**config.mk**
```make
export PLATFORM = ihp-sg13g2
export DESIGN_NAME = memarb
export DESIGN_NICKNAME = d
export VERILOG_FILES = /design/src/rtl/memarb_pkg.sv /design/src/rtl/memarb_rr_arb4.sv /design/src/rtl/memarb.sv
export SDC_FILE = /design/constraint.sdc
export NUM_CORES = 1
export LEC_CHECK = 0
export BUFFER_PORTS_ARGS = -buffer_cell sg13g2_buf_4
export CORE_ASPECT_RATIO = 0.75
export CORE_MARGIN = 20
export CORE_UTILIZATION = 49
export CTS_CLUSTER_DIAMETER = 60
export DETAILED_ROUTE_END_ITERATION = 16
export PLACE_DENSITY = 0.82
export REMOVE_ABC_BUFFERS = 1
export SKIP_LAST_GASP = 1
export SLEW_MARGIN = 20
export SYNTH_ARGS = -nofsm -noshare
export SYNTH_HDL_FRONTEND = slang
export SYNTH_SLANG_ARGS = --single-unit
```
**constraint.sdc**
```tcl
create_clock -name clk -period 1.5 [get_ports clk]
set_input_delay 0.3 -clock clk [delete_from_list [all_inputs] [get_ports clk]]
set_output_delay 0.3 -clock clk [all_outputs]
set_load 0.01 [all_outputs]
```
**src/rtl/memarb_pkg.sv**
```systemverilog
// Shared constants for the mapper memory arbiter: client indices, FSM states
// and the physical region tags of the two ROMs.
package memarb_pkg;

  localparam logic [1:0] CL_CROM   = 2'd0;
  localparam logic [1:0] CL_CHRRAM = 2'd1;
  localparam logic [1:0] CL_PROM   = 2'd2;
  localparam logic [1:0] CL_PRGRAM = 2'd3;

  typedef enum logic [1:0] {
    ST_IDLE  = 2'd0,
    ST_ISSUE = 2'd1,
    ST_DONE  = 2'd2
  } state_e;

  localparam logic [1:0] PROM_REGION = 2'b00;
  localparam logic [1:0] CROM_REGION = 2'b01;

endpackage

```
**src/rtl/memarb_rr_arb4.sv**
```systemverilog
// Four-way rotate-priority encoder: grants the first eligible client at or
// after the pointer, wrapping modulo 4.
module rr_arb4 (
  input  logic [3:0] eligible,
  input  logic [1:0] ptr,
  output logic       valid,
  output logic [1:0] grant
);

  logic [1:0] idx;
  logic       found;

  always_comb begin
    valid = |eligible;
    grant = ptr;
    idx   = ptr;
    found = 1'b0;
    for (int i = 0; i < 4; i++) begin
      idx = ptr + i[1:0];
      if (!found && eligible[idx]) begin
        grant = idx;
        found = 1'b1;
      end
    end
  end

endmodule

```
**src/rtl/memarb.sv**
```systemverilog
// Shares one byte-wide memory port among PRG ROM, CHR ROM, PRG RAM and CHR RAM:
// round-robin arbitration, one transaction at a time, with a hung-memory timeout.
module memarb
  import memarb_pkg::*;
#(
  parameter int unsigned TIMEOUT     = 255,
  parameter logic [22:0] PRGRAM_BASE = 23'h400000,
  parameter logic [22:0] CHRRAM_BASE = 23'h408000
) (
  input  logic        clk,
  input  logic        resetn,
  input  logic [20:0] promaddr,
  input  logic        promreq,
  output logic        promack,
  input  logic [20:0] cromaddr,
  input  logic        cromreq,
  output logic        cromack,
  input  logic [14:0] prgramaddr,
  input  logic [7:0]  prgramwdata,
  input  logic        prgramwr,
  input  logic        prgramreq,
  output logic        prgramack,
  input  logic [12:0] chrramaddr,
  input  logic [7:0]  chrramwdata,
  input  logic        chrramwr,
  input  logic        chrramreq,
  output logic        chrramack,
  output logic [7:0]  rdata,
  output logic [22:0] memaddr,
  output logic [7:0]  memwdata,
  output logic        memwr,
  output logic        memreq,
  input  logic        memack,
  input  logic [7:0]  memrdata,
  output logic        timeout
);

  // Last ISSUE cycle index: the counter starts at 0, so memreq stays up TIMEOUT cycles.
  localparam logic [7:0] TMO_LAST = 8'(TIMEOUT - 1);

  state_e      state_q, state_d;
  logic [1:0]  ptr_q, ptr_d;
  logic [3:0]  cool_q, cool_d;
  logic [1:0]  cid_q, cid_d;
  logic [22:0] memaddr_q, memaddr_d;
  logic [7:0]  memwdata_q, memwdata_d;
  logic        memwr_q, memwr_d;
  logic        memreq_q, memreq_d;
  logic [7:0]  rdata_q, rdata_d;
  logic        timeout_q, timeout_d;
  logic [7:0]  cnt_q, cnt_d;
  logic [3:0]  ack_q, ack_d;

  logic [3:0]  req_vec;
  logic [3:0]  eligible;
  logic        arb_valid;
  logic [1:0]  grant;
  logic [22:0] cand_addr;
  logic [7:0]  cand_wdata;
  logic        cand_wr;

  assign req_vec  = {prgramreq, promreq, chrramreq, cromreq};
  assign eligible = req_vec & ~cool_q;

  rr_arb4 u_arb (
    .eligible (eligible),
    .ptr      (ptr_q),
    .valid    (arb_valid),
    .grant    (grant)
  );

  always_comb begin
    cand_addr  = '0;
    cand_wdata = '0;
    cand_wr    = 1'b0;
    case (grant)
      CL_CROM:   cand_addr = {CROM_REGION, cromaddr};
      CL_CHRRAM: begin
        cand_addr  = CHRRAM_BASE + {10'd0, chrramaddr};
        cand_wdata = chrramwdata;
        cand_wr    = chrramwr;
      end
      CL_PROM:   cand_addr = {PROM_REGION, promaddr};
      default: begin
        cand_addr  = PRGRAM_BASE + {8'd0, prgramaddr};
        cand_wdata = prgramwdata;
        cand_wr    = prgramwr;
      end
    endcase
  end

  always_comb begin
    state_d    = state_q;
    ptr_d      = ptr_q;
    cool_d     = '0;
    cid_d      = cid_q;
    memaddr_d  = memaddr_q;
    memwdata_d = memwdata_q;
    memwr_d    = memwr_q;
    memreq_d   = memreq_q;
    rdata_d    = rdata_q;
    timeout_d  = timeout_q;
    cnt_d      = cnt_q;
    ack_d      = '0;
    case (state_q)
      ST_IDLE: begin
        if (arb_valid) begin
          cid_d      = grant;
          memaddr_d  = cand_addr;
          memwdata_d = cand_wdata;
          memwr_d    = cand_wr;
          memreq_d   = 1'b1;
          cnt_d      = '0;
          ptr_d      = grant + 2'd1;
          state_d    = ST_ISSUE;
        end
      end
      ST_ISSUE: begin
        // memack wins over a timeout landing in the same cycle.
        if (memack) begin
          rdata_d  = memrdata;
          memreq_d = 1'b0;
          state_d  = ST_DONE;
        end else if (cnt_q == TMO_LAST) begin
          rdata_d   = 8'hFF;
          timeout_d = 1'b1;
          memreq_d  = 1'b0;
          state_d   = ST_DONE;
        end else begin
          cnt_d = cnt_q + 8'd1;
        end
      end
      ST_DONE: begin
        // Cooldown masks the still-high req during the ack cycle.
        ack_d[cid_q]  = 1'b1;
        cool_d[cid_q] = 1'b1;
        state_d       = ST_IDLE;
      end
      default: state_d = ST_IDLE;
    endcase
  end

  always_ff @(posedge clk or negedge resetn) begin
    if (!resetn) begin
      state_q    <= ST_IDLE;
      ptr_q      <= CL_CROM;
      cool_q     <= '0;
      cid_q      <= '0;
      memaddr_q  <= '0;
      memwdata_q <= '0;
      memwr_q    <= 1'b0;
      memreq_q   <= 1'b0;
      rdata_q    <= '0;
      timeout_q  <= 1'b0;
      cnt_q      <= '0;
      ack_q      <= '0;
    end else begin
      state_q    <= state_d;
      ptr_q      <= ptr_d;
      cool_q     <= cool_d;
      cid_q      <= cid_d;
      memaddr_q  <= memaddr_d;
      memwdata_q <= memwdata_d;
      memwr_q    <= memwr_d;
      memreq_q   <= memreq_d;
      rdata_q    <= rdata_d;
      timeout_q  <= timeout_d;
      cnt_q      <= cnt_d;
      ack_q      <= ack_d;
    end
  end

  assign cromack   = ack_q[CL_CROM];
  assign chrramack = ack_q[CL_CHRRAM];
  assign promack   = ack_q[CL_PROM];
  assign prgramack = ack_q[CL_PRGRAM];
  assign rdata     = rdata_q;
  assign memaddr   = memaddr_q;
  assign memwdata  = memwdata_q;
  assign memwr     = memwr_q;
  assign memreq    = memreq_q;
  assign timeout   = timeout_q;

endmodule

```
==> results.cfg, run 1 <==
[outcome]
outcome = finished with violations
failed_checks = fanout limit

[final_layout]
layout.nets = 643
insertedDiodeCount = 0
final-seq-area_um2 = 2890
multiInputGateArea_um2 = 2330
cell_count_final_fillers_out = 543
design_area_um2 = 8415
final.fill_count = 427
final_layout_size_suffix_gt1_frac = 0.3517
area_growth_pct = 49.32

[floorplanning]
dieWidth_um = 163.8
fp-row-count = 23
tapCellCount = 0
io_pins = 149
initial_utilization = 0.5255
core_region_area_um2 = 10720
design.die.area_um2 = 21770
dieHeight_um = 132.9

[setup_path]
crit_top_cell = sg13g2_a221oi_1
critical_path.endpoint_type = flop
timing.critical_path.fanout_max = 8
critical_path.max_stage_delay_ns = 0.23
worst_setup_path_start_kind = flop
path_delay_family = compound AO/OA/AOI/OAI gates
crit_slowest_cell = sg13g2_dfrbpq_1
crit_path_cell_trace = nand2b_2 > nand3_1 > a221oi_1 > buf_2 > buf_8 > mux2_1 > a221oi_1 > a22oi_1
reg2reg_slack_ns = 0.09
crit_arrival_ns = 1.60
required_ns = 1.70
cells_on_worst_reg2reg_path = 8
r2r_end = memaddr[0]$_DFFE_PN0P_
critPathBufInv = 2
path_class = reg -> reg
regToRegStartpoint = ack_q[3]$_DFF_PN0_

[clock_network]
ctsHoldBuffers = 0
cts.clk_slew.worst_paths_ns = 0.03
h-tree-depth = 4
clk_latency_ns = 0.32
tritoncts_clock_tree = built
max-clock-path-buffers = 2
numClockSinks = 59
cts_root_buf = sg13g2_buf_4
number_of_buffers_created_by_cts = 17

[synth]
post_synth_instance_area_um2 = 5636
post_synth_and_or_nand_nor_area_fraction = 0.1610
post_synth_xor_area_fraction = 0.007729
synth_area_per_cell_um2 = 16.48
ys_types = 30
synth_common_cells = 59 x sg13g2_dfrbpq_1, 37 x sg13g2_o21ai_1, 35 x sg13g2_a22oi_1, 35 x sg13g2_nand2_1, 31 x sg13g2_inv_1
synthesis.instances = 342
synthMuxAreaShare = 0.04830
part_of_the_yosys_area_used_for_sequential_elements = 0.5130
synth_top_cells_by_area = sg13g2_dfrbpq_1 51%, sg13g2_a22oi_1 6.7%, sg13g2_o21ai_1 6.0%
synth-compound-area-share = 0.1962
yosys_register_bits = 59
yosys_synthesis_warning_count = 1
top_area_cell_type_share_of_the_netlist_area = 0.5130
synth_comb_area_leader = compound AO/OA/AOI/OAI gates
synth_largest_area_cell = sg13g2_dfrbpq_1
synth.most_common_cell = sg13g2_dfrbpq_1
postSynth.topFlopCell = sg13g2_dfrbpq_1

[placed_design]
finalWeightedCongestion = 0.5670
placedInstanceArea_um2 = 7956
buffer_ports.inserted = 148
instance_count_after_placement_with_tap_cells_included = 517
hpwlAfterDp_mm = 13.11

[timing]
timing.final.crit_period_ns = 1.406
unrepaired_setup_endpoints_after_global_routing = true
finalSetupViolations = 0
finClkSkew_ns = 0.006542
worst_slew_margin_rel = 0.8596
hold_violation_total_from_the_final_report = 0
worst_hold_slack_after_final_layout_ns = 0.1462
final-max-slew-violation-count = 0
fmaxAchievable_mhz = 711.4
drv_fanout = 1
post-route-period-util = 0.9371
worst_pin_slew_ns = 0.3521

[route]
drt_first_pass_iters = 4
drtIter0Drc = 313
wirelength_metal2_mm = 8.353
route.final.wire_length_mm = 15.73
drcViolationCount = 0
routed_wire_length_per_instance_um = 28.96
route.vias.total = 3247
detailroute.wirelength.metal4_um = 429
wl_metal3_mm = 6.923
post_drt_via_cell_ratio = 5.980
postRouteAntennaNets = 0

[pwr]
power.ir.vdd_worst_mv = 9.930
power.total_mw = 7.065
static-leakage-power_nw = 226.1
powerDensity_nw_per_um2 = 839.5

[min_path]
hold_path_class = in -> reg
min_delay_worst_endpoint = memaddr[1]$_DFFE_PN0P_
hp-start = prgramaddr[1]
worstHoldPathCells = 3

[run]
maxCapViolCount = 0

[grt]
grt_max_degree = 17
track_usage = 0.09728
first_global_vias = 3376
number_of_antenna_violations_at_the_first_check_in_global_routing = 0
overflow = 0
grt_pass1_wl_mm = 23.54
[cells in the final DEF (no fill, tap or decap), drive strengths merged]
cell type    n
nand3b       2
a22oi       35
mux2        15
nor4         2
a21o         4
and2         2
dfrbpq      59
o21ai       37
nor3         6
nand2       35
a21oi       15
a221oi      14
inv         37
nor2b        6
buf        217
xor2         2
nor2        32
nand3        5
xnor2        1
nand4        3
nand2b      13
or3          1
[stage by stage]
step	setup slack, ns	utilization	setup TNS, ns
2_1_floorplan	-1.102	-	-38.74
3_3_place_gp	0.06186	0.7418	0
3_5_place_dp	-0.008907	0.7418	-0.009567
4_1_cts	0.07264	0.7809	0
5_1_grt	-0.005551	0.7846	-0.005891
6_report	0.09433	0.7846	0
[report_power, final]
part / internal (mW) / total [mW] / switching [mW]
clock network: 0.811 / 1.27 / 0.460
registers: 2.94 / 3.19 / 0.244
logic: 1.32 / 2.61 / 1.29
[registers in the layout, indices dropped and copies added, names as in the netlist]
signal,cells
ack_q,4
memwdata,8
cnt_q,8
memwr,1
cid_q,2
memreq,1
state_q,2
memaddr,22
rdata,8
ptr_q,2
timeout,1
[final cells by class]
type                            count  share of cell area
Sequential cell                    59              0.3435
Timing Repair Buffer              200              0.3090
Multi-Input combinational cell    230              0.2768
Clock buffer                       17             0.04657
Inverter                           32             0.02091
Clock inverter                      5            0.003234
[worst max-delay path by stage]
| stage | start | endpoint | slack, ns | cells past startpoint |
|---|---|---|---|---|
| final | ack_q[3]$_DFF_PN0_ | memaddr[0]$_DFFE_PN0P_ | 0.09 | 8 |
| after global routing | ack_q[3]$_DFF_PN0_ | memaddr[9]$_DFFE_PN0P_ | -0.006 | 8 |
| after CTS | ack_q[3]$_DFF_PN0_ | memaddr[2]$_DFFE_PN0P_ | 0.07 | 8 |
| after detailed placement | cromreq | memaddr[0]$_DFFE_PN0P_ | -0.009 | 9 |
| after global placement | cromreq | memaddr[11]$_DFFE_PN0P_ | 0.06 | 9 |
| after floorplan | chrramreq | cnt_q[6]$_DFFE_PN0P_ | -1.10 | 7 |
[routing by layer]
layer / global-route usage / share of wire
Metal2: 0.2491 / 0.53
Metal3: 0.1510 / 0.44
Metal4: 0 / 0.027
Metal5: 0 / 0.0013
[tightest hold or removal path, stage by stage]
cell and delay (ns):
sg13g2_buf_4 0.06, sg13g2_nand2_1 0.03, sg13g2_a22oi_1 0.05
[cells by family (layout without fill, tap and decap cells)]
group / Yosys count / in the layout
mux: 15 / 15
simple gates: 107 / 107
compound gates: 105 / 105
flops: 59 / 59
xor+xnor: 3 / 3
buf+inv: 53 / 254
[timing repair]
| action | 4_1_cts | 5_1_grt |
|---|---|---|
| endpoints found under the hold margin | 0 | 0 |
| resized for setup | 0 | 4 |
| setup buffers | 0 | 4 |
| endpoints found under the setup margin | 0 | 13 |
Note: power is estimated with default switching activity, not from simulation.
==> inputs of run 2 (changes only) <==
CORE_UTILIZATION = 44   (was 49)
PLACE_DENSITY = 0.77   (was 0.82)
clock period = 1.2 ns   (was 1.5 ns; I/O delays follow)
==> run 2 against run 1 <==
Effect of this change:
- the flow finishes with violations (fanout limit, setup timing)
- design area up 11%
- via count up 7.2%
- clock power up 26%
- highest routed layer is now Metal4
==> results.cfg, run 2 (synthesis results as in run 1) <==
[grt]
globalRoutemetal4Util = 0.0001912
track_usage = 0.09180
grt_max_degree = 17
use_metal2 = 0.2384
overflow = 0
grt_most_used_layer = Metal2
number_of_antenna_violations_at_the_first_check_in_global_routing = 0
first_global_vias = 3484
grt_pass1_wl_mm = 24.05
use_metal3 = 0.1394

[timing]
worst_pin_slew_ns = 0.2461
worst_slew_margin_rel = 0.9019
post-route-period-util = 1.119
finClkSkew_ns = 0.005401
final-max-slew-violation-count = 0
unrepaired_setup_endpoints_after_global_routing = true
hold_violation_total_from_the_final_report = 0
drv_fanout = 1
fmaxAchievable_mhz = 744.8
timing.final.crit_period_ns = 1.343
final.setup.worst_slack_ns = -0.1427
fin_setup_tns_ns = -2.670
finalSetupViolations = 35

[final_layout]
final_cell_mix = 153 x sg13g2_buf_4, 74 x sg13g2_buf_1, 56 x sg13g2_dfrbpq_1
layout.nets = 713
layout_commonest_cell = sg13g2_buf_4
final_layout_size_suffix_gt1_frac = 0.3964
area_growth_pct = 65.23
insertedDiodeCount = 0
design_area_um2 = 9312
largest_register_ff_count = 22
final-seq-area_um2 = 2896
final.fill_count = 522
multiInputGateArea_um2 = 2415

[outcome]
outcome = finished with violations
failed_checks = fanout limit, setup timing

[floorplanning]
io_pins = 149
design.die.area_um2 = 23560
dieWidth_um = 170.7
dieHeight_um = 138.0
tapCellCount = 0
initial_utilization = 0.4585
fp-row-count = 25
core_region_area_um2 = 12290

[route]
drt_first_pass_iters = 4
postRouteAntennaNets = 0
drcViolationCount = 0
drtIter0Drc = 229
route.vias.total = 3480
post_drt_via_cell_ratio = 5.677
routed_wire_length_per_instance_um = 26.76
route.final.wire_length_mm = 16.40

[clock_network]
cts.clk_slew.worst_paths_ns = 0.03
numClockSinks = 59
ctsHoldBuffers = 0
h-tree-depth = 4
clk_latency_ns = 0.33
cts_root_buf = sg13g2_buf_4
number_of_buffers_created_by_cts = 17
tritoncts_clock_tree = built
max-clock-path-buffers = 2

[setup_path]
crit_top_cell = sg13g2_a221oi_1
timing.critical_path.fanout_max = 5
critical_path.max_stage_delay_ns = 0.18
critPathBufInv = 3
required_ns = 1.40
worst_setup_path_start_kind = flop
crit_path_cell_trace = nand2b_2 > buf_1 > o21ai_1 > a221oi_1 > buf_2 > buf_8 > mux2_1 > a221oi_1 > a22oi_1
path_delay_family = compound AO/OA/AOI/OAI gates
path_class = reg -> reg
crit_arrival_ns = 1.54
crit_start = ack_q[2]$_DFF_PN0_
timing.critical_path.depth = 9
regToRegStartpoint = ack_q[2]$_DFF_PN0_
critical_path.endpoint_type = flop
cells_on_worst_reg2reg_path = 9
crit_slowest_cell = sg13g2_dfrbpq_2

[pwr]
static-leakage-power_nw = 277.5
powerDensity_nw_per_um2 = 1031
power.total_mw = 9.603
power.ir.vdd_worst_mv = 14.07

[min_path]
hold_path_class = in -> reg
worstHoldPathCells = 3
hp-start = prgramaddr[0]

[placed_design]
placedInstanceArea_um2 = 8399
buffer_ports.inserted = 148
hpwlAfterDp_mm = 12.83
finalWeightedCongestion = 0.5776

[run]
maxCapViolCount = 0
==> run 2: changes by cell type in the layout (fill, tap and decap cells not counted), sizes merged <==
cell	previous run	this run
buf	217	287
==> run 2: repair_timing <==
action / in CTS / in global routing
setup buffers: 20 / 16
setup endpoints to repair: 35 / 47
pin swaps: 20 / 22
gates resized for setup: 29 / 18
==> run 2: worst register-to-register path: cells and delay by family (launching register included) <==
kind,cells,stage delay (ns)
buffers and inverters,3,0.31
AND/OR/NAND/NOR,1,0.09
multiplexers,1,0.15
AO/OA/AOI/OAI,4,0.47
flip-flops,1,0.18
==> run 2: worst paths after layout <==
path / to / slack [ns]
worst max-delay path: memaddr[5]$_DFFE_PN0P_ / -0.14
worst min-delay path: memaddr[0]$_DFFE_PN0P_ / 0.08
worst max register to register: memaddr[5]$_DFFE_PN0P_ / -0.14
worst min register to register: memwdata[0]$_DFFE_PN0P_ / 0.29
max in group asynchronous: memaddr[16]$_DFFE_PN0P_ / 0.75
min in group asynchronous: cnt_q[7]$_DFFE_PN0P_ / 0.12
==> run 2: final cells by class <==
class	instances	share of cell area
clock buffers	17	0.04209
clock inverters	5	0.002923
inverters	32	0.01910
multi-input cells	230	0.2594
flip-flops and latches	59	0.3110
repair buffers	270	0.3655
==> run 2: power breakdown <==
| group | internal, mW | total [mW] | switching (mW) |
|---|---|---|---|
| Sequential | 3.68 | 3.98 | 0.291 |
| Combinational | 2.24 | 4.03 | 1.79 |
| Clock | 1.01 | 1.60 | 0.588 |
| Total | 6.94 | 9.60 | 2.67 |
==> run 2: per-layer routing <==
| layer | vias up | wire, um | share of wire |
|---|---|---|---|
| Metal5 | - | 0 | 0 |
| Metal4 | 0 | 471 | 0.029 |
| Metal3 | 91 | 6797 | 0.41 |
| Metal2 | 1599 | 9135 | 0.56 |
| Metal1 | 1790 | - | - |
==> run 2: through the flow <==
stage / std cells / util / hold WS, ns / worst slack (ns)
3_5_place_dp: 557 / 0.6832 / 0.2802 / -0.2573
6_report: 613 / 0.7575 / 0.08316 / -0.1427
2_1_floorplan: 321 / - / 0.2608 / -1.382
5_1_grt: 613 / 0.7575 / 0.05605 / -0.2423
3_3_place_gp: 557 / 0.6832 / 0.2749 / -0.2135
4_1_cts: 599 / 0.7427 / 0.06874 / -0.06505
==> inputs of run 3 (changes only) <==
CORE_UTILIZATION = 53   (was 44)
PLACE_DENSITY = 0.88   (was 0.77)
clock period = 1.7 ns   (was 1.2 ns; I/O delays follow)
==> run 3 against run 2 <==
Effect of this change:
- the run ends with fanout limit unresolved
- register-to-register slack improved by 0.30 ns
- non-clock buffer count fell by 78
- die area fell by 13%
- wire length rose by 1.8%
- via count fell by 5.0%
- clock power fell by 29%
- critical path type unchanged
- critical endpoint is now memaddr[1]$_DFFE_PN0P_
- highest routed layer is now Metal5
==> results.cfg, run 3 (synthesis results as in run 1) <==
[outcome]
outcome = finished with violations
failed_checks = fanout limit

[route]
drtIter0Drc = 270
detailroute.wirelength.metal4_mm = 1.102
drt_first_pass_iters = 4
post_drt_via_cell_ratio = 6.181
wl_metal3_mm = 7.072
wirelength_metal2_mm = 8.509
routed_wire_length_per_instance_um = 31.23
postRouteAntennaNets = 0
route.final.wire_length_mm = 16.71
route.vias.total = 3307
drcViolationCount = 0
routed.top_layer = Metal5

[grt]
number_of_antenna_violations_at_the_first_check_in_global_routing = 0
grt_pass1_wl_mm = 24.80
track_usage = 0.1106
grt_max_degree = 17
first_global_vias = 3377
overflow = 0

[floorplanning]
design.die.area_um2 = 20570
initial_utilization = 0.5716
dieWidth_um = 159.1
fp-row-count = 22
io_pins = 149
dieHeight_um = 129.3
core_region_area_um2 = 9859
tapCellCount = 0

[run]
maxCapViolCount = 0

[setup_path]
required_ns = 1.89
path_delay_family = compound AO/OA/AOI/OAI gates
critical_path.endpoint_type = flop
crit_slowest_cell = sg13g2_a221oi_1
path_class = reg -> reg
critPathBufInv = 2
crit_path_cell_trace = buf_1 > o21ai_1 > a221oi_1 > buf_8 > mux2_1 > a221oi_1 > a22oi_1
critical_path.max_stage_delay_ns = 0.29
crit_arrival_ns = 1.74
crit_top_cell = sg13g2_a221oi_1
worst_setup_path_start_kind = flop
timing.critical_path.fanout_max = 8

[clock_network]
tritoncts_clock_tree = built
cts_root_buf = sg13g2_buf_4
cts_setup_buffers = 0
max-clock-path-buffers = 2
numClockSinks = 59
postCtsResizedCells = 0
ctsHoldBuffers = 0
h-tree-depth = 4
number_of_buffers_created_by_cts = 17
cts.clk_slew.worst_paths_ns = 0.03
clk_latency_ns = 0.33

[placed_design]
finalWeightedCongestion = 0.6121
hpwlAfterDp_mm = 13.16
buffer_ports.inserted = 148
dp_worst_setup_slack_ns = -0.02685

[final_layout]
largest_register_ff_count = 22
final_cell_mix = 149 x sg13g2_buf_4, 59 x sg13g2_dfrbpq_1, 38 x sg13g2_buf_1
final-seq-area_um2 = 2890
final_util = 0.8427
layout_commonest_cell = sg13g2_buf_4
final.fill_count = 344
final_layout_size_suffix_gt1_frac = 0.3383
area_growth_pct = 47.42
multiInputGateArea_um2 = 2330
insertedDiodeCount = 0
layout.nets = 635

[timing]
worst_pin_slew_ns = 0.4259
worst_slew_margin_rel = 0.8301
final.setup.worst_slack_ns = 0.1558
final-max-slew-violation-count = 0
finalSetupViolations = 0
drv_fanout = 1
finClkSkew_ns = 0.005373
post-route-period-util = 0.9084
unrepaired_setup_endpoints_after_global_routing = false
timing.final.crit_period_ns = 1.544
hold_violation_total_from_the_final_report = 0
fmaxAchievable_mhz = 647.6

[pwr]
power_frac_seq = 0.454
powerDensity_nw_per_um2 = 746.2
swShare = 0.2910
clkPwrFrac = 0.182
power.ir.vdd_worst_mv = 10.05
power_frac_comb = 0.363
cell_internal_pwr_mw = 4.396
netSwitchingPower_mw = 1.804
static-leakage-power_nw = 182.0

[min_path]
hold_path_class = in -> reg
==> run 3: stage by stage <==
step	TNS, ns	area [um2]	hold slack, ns	power [mW]	cells
after CTS	0	8308	0.1663	6.210	535
after detailed placement	-0.02685	7889	0.2813	5.040	513
after global placement	0	7889	0.2741	4.941	513
after floorplan	-32.34	5396	0.2608	3.889	321
after global routing	0	8308	0.1652	6.500	535
final	0	8308	0.1859	6.200	535
==> run 3: worst paths after layout <==
check / from / to / slack, ns / cells past startpoint
worst min-delay path: prgramaddr[11] / memaddr[11]$_DFFE_PN0P_ / 0.19 / 3
min in group asynchronous: resetn / memwdata[4]$_DFFE_PN0P_ / 0.42 / 2
worst max register to register: ptr_q[1]$_DFFE_PN0P_ / memaddr[1]$_DFFE_PN0P_ / 0.16 / 7
max in group asynchronous: resetn / ack_q[0]$_DFF_PN0_ / 0.99 / 3
worst min register to register: timeout$_DFFE_PN0P_ / timeout$_DFFE_PN0P_ / 0.29 / 1
worst max-delay path: ptr_q[1]$_DFFE_PN0P_ / memaddr[1]$_DFFE_PN0P_ / 0.16 / 7
==> run 3: worst register-to-register path: stages, from the launching register on <==
cell and delay (ns):
sg13g2_dfrbpq_1 0.22, sg13g2_buf_1 0.18, sg13g2_o21ai_1 0.10, sg13g2_a221oi_1 0.29, sg13g2_buf_8 0.18, sg13g2_mux2_1 0.17
sg13g2_a221oi_1 0.17, sg13g2_a22oi_1 0.10
==> run 3: area by class of cell <==
type                            instances  share of cell area
Timing Repair Buffer                  192              0.3001
Inverter                               32             0.02118
Clock inverter                          5            0.003276
Clock buffer                           17             0.04717
Sequential cell                        59              0.3479
Multi-Input combinational cell        230              0.2804
==> run 3: per-layer routing <==
layer,vias up,GRT usage
Metal1,1628,-
Metal2,1525,0.2850
Metal3,152,0.1700
Metal4,2,0.005351
Metal5,-,0
==> run 3: power groups by stage <==
stage / sequential, mW / combinational, mW / clock, mW
2_1_floorplan: 2.87 / 1.02 / 0
3_3_place_gp: 2.81 / 2.13 / 0
6_report: 2.82 / 2.25 / 1.13
5_1_grt: 2.85 / 2.45 / 1.20
4_1_cts: 2.82 / 2.25 / 1.14
3_5_place_dp: 2.83 / 2.21 / 0
